**src/rtl/tl_input_conditioner.sv**
```systemverilog
// tl_input_conditioner
// Synchronises and debounces the raw operator/sensor inputs feeding the
// traffic-light controller. Level inputs (attention, force-red) leave as
// debounced levels; event inputs (preset, preset-add, preferential) leave as
// latched requests held until the controller acknowledges them per bit.
// Internally every raw bit is packed into one vector so that all channels
// share a single synchroniser/debouncer description:
//   bit 0                      attention
//   bits [N:1]                 force_reds
//   bits [2N:N+1]              presets
//   bits [3N:2N+1]             preset_adds
//   bits [4N:3N+1]             preferentials
// The request channels therefore occupy the top 3N bits, in the same order
// as the packed acknowledge and pending vectors.

module tl_input_conditioner #(
  parameter int N_LIGHTS        = 4,
  parameter int DEBOUNCE_CYCLES = 8,
  parameter int CNT_W           = $clog2(DEBOUNCE_CYCLES)
) (
  input  logic                clk,
  input  logic                rst,
  input  logic                attention_raw,
  input  logic [N_LIGHTS-1:0] presets_raw,
  input  logic [N_LIGHTS-1:0] preset_adds_raw,
  input  logic [N_LIGHTS-1:0] force_reds_raw,
  input  logic [N_LIGHTS-1:0] preferentials_raw,
  input  logic [N_LIGHTS-1:0] preset_acks,
  input  logic [N_LIGHTS-1:0] preset_add_acks,
  input  logic [N_LIGHTS-1:0] preferential_acks,
  output logic                attention,
  output logic [N_LIGHTS-1:0] force_reds,
  output logic [N_LIGHTS-1:0] presets,
  output logic [N_LIGHTS-1:0] preset_adds,
  output logic [N_LIGHTS-1:0] preferentials,
  output logic                overrun
);

  localparam int NB = 1 + 4 * N_LIGHTS;  // all raw bits
  localparam int NR = 3 * N_LIGHTS;      // request-type bits (top of vector)

  localparam logic [CNT_W-1:0] CNT_LAST = CNT_W'(DEBOUNCE_CYCLES - 1);
  localparam logic [CNT_W-1:0] CNT_ONE  = CNT_W'(1);

  logic [NB-1:0]    raw;
  logic [NB-1:0]    s1;
  logic [NB-1:0]    s2;
  logic [NB-1:0]    db;
  logic [CNT_W-1:0] cnt [NB];

  logic [NR-1:0]    db_req;
  logic [NR-1:0]    db_q;
  logic [NR-1:0]    rise;
  logic [NR-1:0]    ack;
  logic [NR-1:0]    pending;
  logic             overrun_q;

  assign raw = {preferentials_raw, preset_adds_raw, presets_raw,
                force_reds_raw, attention_raw};
  assign ack = {preferential_acks, preset_add_acks, preset_acks};

  // Two-flop synchroniser for every raw bit.
  // NOTE: sequential state uses non-blocking assignments so every flop
  // samples the pre-edge value of its source; blocking here would collapse
  // s1 and s2 into a single stage.
  always_ff @(posedge clk or negedge rst) begin
    if (!rst) begin
      s1 <= '0;
      s2 <= '0;
    end else begin
      s1 <= raw;
      s2 <= s1;
    end
  end

  // Per-bit debouncer: accept s2 once it has differed from db for
  // DEBOUNCE_CYCLES consecutive edges; any reversion restarts the count.
  // NOTE: the counter array is ordinary flops, not a RAM, so it is cleared
  // by reset along with everything else to discard partial counts.
  always_ff @(posedge clk or negedge rst) begin
    if (!rst) begin
      db <= '0;
      for (int i = 0; i < NB; i++) cnt[i] <= '0;
    end else begin
      for (int i = 0; i < NB; i++) begin
        if (s2[i] == db[i]) begin
          cnt[i] <= '0;
        end else if (cnt[i] == CNT_LAST) begin
          db[i]  <= s2[i];
          cnt[i] <= '0;
        end else begin
          cnt[i] <= cnt[i] + CNT_ONE;
        end
      end
    end
  end

  // Rising edges of the debounced request channels.
  assign db_req = db[NB-1 -: NR];

  always_comb begin
    rise = db_req & ~db_q;
  end

  // Request latches: a new rise always wins over an acknowledge on the same
  // edge; a rise that lands on an unacknowledged request is counted as lost.
  always_ff @(posedge clk or negedge rst) begin
    if (!rst) begin
      db_q      <= '0;
      pending   <= '0;
      overrun_q <= 1'b0;
    end else begin
      db_q    <= db_req;
      pending <= rise | (pending & ~ack);
      if (|(rise & pending & ~ack)) overrun_q <= 1'b1;
    end
  end

  // All outputs come straight from flops; no combinational path from acks.
  assign attention     = db[0];
  assign force_reds    = db[N_LIGHTS:1];
  assign presets       = pending[N_LIGHTS-1:0];
  assign preset_adds   = pending[2*N_LIGHTS-1:N_LIGHTS];
  assign preferentials = pending[3*N_LIGHTS-1:2*N_LIGHTS];
  assign overrun       = overrun_q;

endmodule
```
**config.mk**
```make
export PLATFORM = ihp-sg13g2
export DESIGN_NAME = tl_input_conditioner
export DESIGN_NICKNAME = d
export VERILOG_FILES = /design/src/rtl/tl_input_conditioner.sv
export SDC_FILE = /design/constraint.sdc
export NUM_CORES = 1
export LEC_CHECK = 0
export ABC_AREA = 1
export BUFFER_PORTS_ARGS = -buffer_cell sg13g2_buf_2
export CELL_PAD_IN_SITES_DETAIL_PLACEMENT = 1
export CELL_PAD_IN_SITES_GLOBAL_PLACEMENT = 1
export CORE_MARGIN = 25
export CORE_UTILIZATION = 43
export CTS_CLUSTER_DIAMETER = 30
export DETAILED_ROUTE_END_ITERATION = 8
export GPL_TIMING_DRIVEN = 0
export PLACE_DENSITY = 0.82
export SYNTH_ARGS = -nofsm -noshare
export SYNTH_HDL_FRONTEND = slang
export SYNTH_SLANG_ARGS = --single-unit
export TNS_END_PERCENT = 5
```
**constraint.sdc**
```tcl
create_clock -name clk -period 0.8 [get_ports clk]
set_clock_uncertainty 0.2 [all_clocks]
set_input_delay 0.16 -clock clk [delete_from_list [all_inputs] [get_ports clk]]
set_output_delay 0.16 -clock clk [all_outputs]
set_load 0.01 [all_outputs]
```
==> results of run 1 <==
-- cells in the final DEF, fill, tap and decap left out --
| master | netlist | routed |
|---|---|---|
| dfrbpq_1 | 127 | 73 |
| nor2_1 | 71 | 65 |
| dfrbpq_2 | 0 | 54 |
| buf_2 | 0 | 50 |
| nand2_2 | 37 | 42 |
| buf_8 | 0 | 39 |
| inv_1 | 27 | 24 |
| nor3_1 | 34 | 24 |
| inv_2 | 20 | 17 |
| xnor2_1 | 17 | 17 |
| dlygate4sd3_1 | 0 | 17 |
| nand2_1 | 21 | 16 |
| buf_16 | 0 | 16 |
| mux2_1 | 15 | 15 |
| buf_1 | 4 | 15 |
| nor3_2 | 0 | 10 |
| nand2b_1 | 9 | 9 |
| inv_4 | 0 | 7 |
| nor2_2 | 1 | 7 |
| buf_4 | 0 | 6 |
| or2_1 | 3 | 3 |
| nor2b_1 | 3 | 2 |
| a21oi_1 | 2 | 2 |
| nor2b_2 | 0 | 1 |
| nand3_1 | 1 | 1 |
-- stage by stage --
step | cells | setup WS [ns] | utilization, % | hold slack [ns]
floorplan | 392 | 0.00725 | - | -0.0164
finish | 532 | -0.244 | 58.0 | -0.206
global route | 532 | -0.302 | 58.0 | -0.236
CTS | 532 | -0.263 | 57.3 | -0.213
detailed placement | 461 | -0.671 | 46.8 | -0.0152
global placement | 440 | -1.33 | 46.0 | -0.0161
-- registers in the layout, summed over array words and instances (netlist names) --
register  flops
cnt          51
db           17
db_q         12
overrun       1
pending      12
s1           17
s2           17
-- Yosys cell counts --
master,count
nor2_2,1
inv_1,27
nor2_1,71
nor2b_1,3
nor3_1,34
nand3_1,1
nand2_2,37
nand2_1,21
mux2_1,15
dfrbpq_1,127
a21oi_1,2
xnor2_1,17
inv_2,20
or2_1,3
buf_1,4
nand2b_1,9
-- path summary, 6_finish.rpt --
| check | slack (ns) | to | startpoint | depth (start not counted) |
|---|---|---|---|---|
| hold / removal | -0.21 | pending[9]$_DFF_PN0_ | preferential_acks[1] | 4 |
| hold reg to reg | -0.02 | s2[12]$_DFF_PN0_ | s1[12]$_DFF_PN0_ | 0 |
| setup / recovery | -0.24 | force_reds[0] | db[1]$_DFFE_PN0P_ | 2 |
| setup reg to reg | -0.08 | overrun$_DFFE_PN0P_ | db_q[6]$_DFF_PN0_ | 7 |
| max in group asynchronous | 0.04 | db[15]$_DFFE_PN0P_ | rst | 4 |
| min in group asynchronous | -0.03 | cnt[13]$_DFF_PN0_ | rst | 3 |
-- power groups by stage --
| stage | Combinational (uW) | Clock [uW] | Sequential (uW) |
|---|---|---|---|
| 6_report | 2670 | 8220 | 12200 |
| 5_1_grt | 3010 | 8660 | 12400 |
| 4_1_cts | 2580 | 8310 | 12100 |
| 3_5_place_dp | 2260 | 0 | 12100 |
| 3_3_place_gp | 2090 | 0 | 12000 |
| 2_1_floorplan | 1500 | 0 | 11900 |
-- kinds of logic (layout without fill, tap and decap cells) --
group | after synthesis | in the layout | share of synthesized area, %
AND/OR/NAND/NOR | 180 | 180 | 17.8
flip-flops | 127 | 127 | 72.2
buffers and inverters | 51 | 191 | 3.73
XOR/XNOR | 17 | 17 | 2.86
multiplexers | 15 | 15 | 3.16
AO/OA/AOI/OAI | 2 | 2 | 0.211
-- tightest hold or removal path: cells and delay by family --
family | cells | cell delay (ns)
buf+inv | 2 | 0.08
simple gates | 2 | 0.08
-- routing by layer --
layer / routed length (um) / track usage (%) / part of all wire (%) / vias up
Metal1: - / - / - / 1604
Metal2: 8490 / 14.3 / 62 / 1353
Metal3: 5120 / 7.30 / 37 / 17
Metal4: 164 / 0 / 1.2 / 0
Metal5: 0 / 0 / 0 / -
-- what timing repair did --
action                                  in CTS  in global routing
pin swaps                                   15                  8
setup buffers                                4                  0
gates resized for setup                     75                 39
cloned                                       0                  0
endpoints found under the setup margin     146                 82
hold endpoints to repair                    50                 28
-- layout make-up --
type / count / area, um^2 / area share [%]
timing repair buffer: 90 / 1040 / 9.11
buffer: 4 / 29.0 / 0.254
clock buffer: 49 / 1500 / 13.2
sequential: 127 / 6320 / 55.4
multi-input combinational: 214 / 2190 / 19.2
inverter: 47 / 325 / 2.85
clock inverter: 1 / 5.44 / 0.0477
==> impl_metrics.tcl, run 1 <==
set metrics [dict create \
    status "complete, but fails checks" \
    violations "negative hold slack, max-fanout violations, negative setup slack" \
    layout_setup_ws_ns -0.244 \
    cts_root_buf "buf_8" \
    first_pass_iters 4 \
    fp.dieH_um 192 \
    finalHoldViolCount 35 \
    io_buffers 48 \
    crit_buf_inv 2 \
    clk_latency_ns 0.36 \
    final.setup.tns_ns -4.03 \
    syn_inst 392 \
    min_period_over_period_pct 131 \
    seqPwrFrac_pct 52.9 \
    swShare_pct 19.4 \
    synth_seq_area_share_pct 72.2 \
    worst-path-max-fanout 2 \
    worst_slew_pin_slew_ns 0.238 \
    max-cap-violations 0 \
    avgSynthCellArea_um2 22.0 \
    slew_viol_final 0 \
    switching_power_uw 4480 \
    start_util_pct 43.8 \
    cts_sinks 127 \
    cp_cell_sequence "buf_1, buf_2" \
    via_per_inst 5.59 \
    vias 2974 \
    grt_pass1_vias 3355 \
    cpPeakStageDelay_ns 0.18 \
    grt_max_degree 17 \
    ir_worst_vdd_uv 41000 \
    wl_per_cell_um 25.9 \
    cts_buffers 49 \
    yosysTopAreaCellShare_pct 72.2 \
    grt_overflow_total 0 \
    intPower_uw 18600 \
    worstHoldPathType "input pin to flip-flop" \
    synthTopCellsByArea "dfrbpq_1, nor2_1, nand2_2, nor3_1, mux2_1" \
    crit_family "flip-flops" \
    slew_headroom_pct 90.5 \
    htreeDepth 5 \
    cts.clk_slew.worst_paths_ns 0.02 \
    drcViolationCount 0 \
    fin_nets 564 \
    cts_max_path_buffers 3 \
    p_per_area_nw_per_um2 2030 \
    endpoint_kind "output pin" \
    synth_area_um2 8610 \
    taps 0 \
    synth.distinct_cells 16 \
    grt_util_all_layers_pct 5.20 \
    layout_min_cycle_time_ns 1.04 \
    fillers 1119 \
    antenna_left 0 \
    cellLeakagePower_uw 0.571 \
    antenna_cells 0 \
    placed_area_um2 9200 \
    cp.arrival_ns 0.68 \
    num_rows 37 \
    core-area_um2 19700 \
    crit_required_ns 0.44 \
    syn-num-nets 423 \
    clock_power_share_pct 35.6 \
    criticalPathCategory "flip-flop to output pin" \
    setup_viol 34 \
    cts_tree "built" \
    antenna_found_initial 0 \
    cts_hold_buf 17 \
    drive_gt1_share_pct 46.8 \
    grt_pass1_wl_mm 21.6 \
    drt-initial-drc-count 96 \
    die_w_um 192 \
    dpl.hpwl_mm 8.74 \
    io_pins 49 \
    routed_wl_mm 13.8 \
    syn_to_final_growth_pct 32.5 \
    hold_ws_ns -0.206 \
    dieArea_um2 36700 \
    yosys_register_bits 127 \
    design_area_um2 11400 \
    rsz0062_at_grt "yes" \
    yosysWarnings 1 \
    total_power_uw 23100 \
    start_kind "flip-flop" \
    crit_path_top_delay_cell "dfrbpq_2" \
    max_freq_mhz 957 \
    combPwrFrac_pct 11.6 \
    synth_top_cell_by_area "dfrbpq_1" \
    place.gp.congestion 0.482 \
    drv_fanout 1 \
]
(Power assumes the default switching activity.)
==> inputs of run 2 (changes only) <==
Settings changed: CORE_UTILIZATION 43 to 44, CTS_BUF_LIST set to sg13g2_buf_4, PLACE_DENSITY 0.82 to 0.83, SKIP_CTS_REPAIR_TIMING set to 1.
==> impl_metrics.tcl, run 2 (same netlist as run 1, synthesis figures left out) <==
set metrics [dict create \
    fin_nets 561 \
    antenna_cells 0 \
    clk_latency_ns 0.38 \
    cts_sinks 127 \
    dpl.hpwl_mm 9.25 \
    layout_setup_ws_ns -0.280 \
    crit_path_top_delay_cell "dfrbpq_2" \
    core-area_um2 18900 \
    endpoint_kind "output pin" \
    grt_overflow_total 0 \
    status "complete, but fails checks" \
    seqCellArea_um2 6320 \
    cts_max_path_buffers 3 \
    setup_viol 33 \
    p_per_area_nw_per_um2 1760 \
    drive_gt1_share_pct 48.2 \
    cpPeakStageDelay_ns 0.20 \
    rsz0062_at_grt "yes" \
    drv_fanout 1 \
    worstHoldPathType "input pin to flip-flop" \
    criticalPathCategory "flip-flop to output pin" \
    antenna_left 0 \
    cts_root_buf "buf_4" \
    hold_ws_ns -0.225 \
    start_util_pct 45.5 \
    cp.arrival_ns 0.72 \
    cp_cell_sequence "buf_1, buf_2" \
    grt_pass1_wl_mm 20.7 \
    io_pins 49 \
    wl_per_cell_um 25.2 \
    slew_viol_final 0 \
    routed_wl_mm 13.3 \
    place.gp.congestion 0.484 \
    slew_headroom_pct 90.4 \
    crit_required_ns 0.44 \
    cts.clk_slew.worst_paths_ns 0.04 \
    crit_start "db[2]$_DFFE_PN0P_" \
    die_w_um 190 \
    violations "negative hold slack, max-fanout violations, negative setup slack" \
    crit_family "flip-flops" \
    ir_worst_vdd_uv 16200 \
    vias 2879 \
    worst_slew_pin_slew_ns 0.241 \
    max_freq_mhz 926 \
    final.setup.tns_ns -4.29 \
    fillers 1142 \
    final_cell_mix "dfrbpq_1, nor2_1, dfrbpq_2" \
    rrSetupSlack_ns -0.07 \
    finalHoldViolCount 32 \
    layout_commonest_cell "dfrbpq_1" \
    max-cap-violations 0 \
    via_per_inst 5.44 \
    grt_util_all_layers_pct 5.00 \
    syn_to_final_growth_pct 23.4 \
    largest_reg_flops 51 \
    num_rows 36 \
    dieArea_um2 36100 \
    io_buffers 48 \
    grt_pass1_vias 3155 \
    cellLeakagePower_uw 0.542 \
    fin_util_pct 56.1 \
    htreeDepth 5 \
    cts_buffers 49 \
    post-place-ws_ns -0.830 \
    drcViolationCount 0 \
    worst-path-max-fanout 3 \
    min_period_over_period_pct 135 \
    grt_max_degree 17 \
    first_pass_iters 4 \
    fp.dieH_um 190 \
    start_kind "flip-flop" \
    antenna_found_initial 0 \
    taps 0 \
    multi_input_area_um2 2240 \
    layout_min_cycle_time_ns 1.08 \
    drt-initial-drc-count 83 \
    r2r_start "db[16]$_DFFE_PN0P_" \
    hp-start "preferential_acks[1]" \
    cts_tree "built" \
    regMostFlops "cnt" \
    total_power_uw 18700 \
    crit_buf_inv 2 \
]
-- run 2: layout make-up --
cell class	instances	area share, %
plain buffers	4	0.273
clock buffers	49	6.69
clock inverters	1	0.0512
inverters	47	3.07
multi-input cells	214	21.1
flip-flops and latches	127	59.5
repair buffers	87	9.35
-- run 2: report_power, final --
part | internal, uW | switching, uW | total, uW
logic | 1330 | 1330 | 2660
clock network | 2230 | 1620 | 3850
registers | 11400 | 835 | 12200
total | 14900 | 3790 | 18700
-- run 2: metal layers --
layer	part of all wire, %	routed length, um	track usage, %
Metal4	0.28	37	0
Metal2	62	8250	13.4
Metal5	0	0	0
Metal3	38	5060	7.26
-- run 2: path summary, 6_finish.rpt --
path                                   endpoint  depth (start not counted)
min in group asynchronous       s2[4]$_DFF_PN0_                          2
setup / recovery                  force_reds[1]                          2
max in group asynchronous     cnt[11]$_DFF_PN0_                          5
hold / removal             pending[9]$_DFF_PN0_                          4
setup reg to reg            overrun$_DFFE_PN0P_                          5
hold reg to reg                s2[15]$_DFF_PN0_                          0
-- run 2: worst reg2reg max path, stage delays in order (launching register included) --
cell      delay, ns
dfrbpq_2       0.20
nand2b_1       0.08
nor2_1         0.09
nor2_2         0.06
nor2b_2        0.09
nand2_1        0.03
-- run 2: per-stage QoR --
stage               cell area [um^2]  hold WS (ns)  instances
floorplan                       8610       -0.0164        392
global route                   10600        -0.262        529
global placement                9050       -0.0161        440
detailed placement              9200       -0.0152        461
CTS                             9920        -0.347        511
finish                         10600        -0.225        529
==> inputs of run 3 (changes only) <==
Settings changed: GPL_TIMING_DRIVEN 0 to unset.
==> impl_metrics.tcl, run 3 (same netlist as run 1, synthesis figures left out) <==
set metrics [dict create \
    via_per_inst 5.20 \
    place.gp.congestion 0.486 \
    crit_path_top_delay_cell "dfrbpq_1" \
    taps 0 \
    io_pins 49 \
    ir_worst_vdd_uv 20700 \
    grt_overflow_total 0 \
    fp.dieH_um 190 \
    grt_pass1_vias 3442 \
    first_pass_iters 4 \
    regMostFlops "cnt" \
    antenna_cells 0 \
    min_period_over_period_pct 136 \
    final.setup.tns_ns -5.70 \
    cts_buffers 49 \
    grt_util_all_layers_pct 5.22 \
    worstHoldPathType "input pin to flip-flop" \
    total_power_uw 19100 \
    cts_max_path_buffers 3 \
    cp_cell_sequence "buf_1, buf_2" \
    antenna_left 0 \
    layout_min_cycle_time_ns 1.08 \
    vias 3103 \
    use_metal4_pct 0 \
    fin_nets 629 \
    max_freq_mhz 922 \
    setup_viol 57 \
    finalHoldViolCount 29 \
    drv_fanout 1 \
    hold_ws_ns -0.214 \
    layout_setup_ws_ns -0.285 \
    drive_gt1_share_pct 40.0 \
    drcViolationCount 0 \
    dieArea_um2 36100 \
    cts_root_buf "buf_4" \
    io_buffers 48 \
    cts_tree "built" \
    clk_latency_ns 0.38 \
    grt_pass1_wl_mm 21.7 \
    htreeDepth 5 \
    num_rows 36 \
    worst_slew_pin_slew_ns 0.245 \
    metal3_usage_pct 7.43 \
    antenna_found_initial 0 \
    seqCellArea_um2 6290 \
    slew_viol_final 0 \
    largest_reg_flops 51 \
    max-cap-violations 0 \
    cts_sinks 127 \
    crit_required_ns 0.44 \
    routed_wl_mm 13.5 \
    final_cell_mix "dfrbpq_1, nor2_1, buf_1" \
    busiest_layer "Metal2" \
    cts.clk_slew.worst_paths_ns 0.03 \
    endpoint_kind "output pin" \
    violations "negative hold slack, max-fanout violations, negative setup slack" \
    grtUsagemetal2_pct 14.2 \
    start_kind "flip-flop" \
    cpPeakStageDelay_ns 0.19 \
    dpl.hpwl_mm 9.63 \
    syn_to_final_growth_pct 30.3 \
    status "complete, but fails checks" \
    slew_headroom_pct 90.2 \
    start_util_pct 45.5 \
    multi_input_area_um2 2120 \
    core-area_um2 18900 \
    fillers 1158 \
    drt-initial-drc-count 73 \
    criticalPathCategory "flip-flop to output pin" \
    wl_per_cell_um 22.6 \
    cellLeakagePower_uw 0.508 \
    cp.arrival_ns 0.72 \
    rsz0062_at_grt "yes" \
    die_w_um 190 \
    worst-path-max-fanout 2 \
    layout_commonest_cell "dfrbpq_1" \
    p_per_area_nw_per_um2 1700 \
    grt_max_degree 17 \
]
[run 3: power breakdown]
part / total, uW / internal [uW] / switching [uW]
sequential: 12000 / 11300 / 668
clock: 3840 / 2230 / 1610
combinational: 3260 / 1750 / 1510
[run 3: final cells by class]
cell class                      instances  share of cell area, %
Clock buffer                           49                   6.34
Multi-Input combinational cell        214                   18.9
Timing Repair Buffer                  159                   16.0
Clock inverter                          1                 0.0485
Sequential cell                       127                   56.0
Inverter                               47                   2.70
[run 3: metal layers]
layer	wire length (um)	share of wire (%)
Metal2	8400	62
Metal5	0	0
Metal3	5000	37
Metal4	94	0.70
[run 3: metrics by stage]
stage / util, % / worst slack [ns] / cells / hold slack [ns] / area (um^2)
2_1_floorplan: - / 0.00725 / 392 / -0.0164 / 8610
3_3_place_gp: 52.1 / -0.136 / 519 / -0.0161 / 9880
3_5_place_dp: 52.3 / -0.332 / 522 / -0.0152 / 9900
4_1_cts: 56.0 / -0.336 / 572 / -0.348 / 10600
5_1_grt: 59.3 / -0.354 / 597 / -0.241 / 11200
6_report: 59.3 / -0.285 / 597 / -0.214 / 11200
[run 3: worst paths after layout]
path / startpoint / to / slack, ns / depth (start not counted)
worst max-delay path: pending[3]$_DFF_PN0_ / presets[3] / -0.28 / 2
max in group asynchronous: rst / cnt[8]$_DFF_PN0_ / -0.03 / 3
min in group asynchronous: rst / cnt[15]$_DFF_PN0_ / -0.04 / 2
worst min-delay path: preset_acks[0] / pending[0]$_DFF_PN0_ / -0.21 / 3
worst max register to register: pending[9]$_DFF_PN0_ / overrun$_DFFE_PN0P_ / -0.08 / 7
worst min register to register: s1[7]$_DFF_PN0_ / s2[7]$_DFF_PN0_ / -0.01 / 0
[run 3: worst max-delay path: cells and delay by family, from the launching register on]
kind	cells	cell delay [ns]
buf+inv	2	0.17
flops	1	0.19
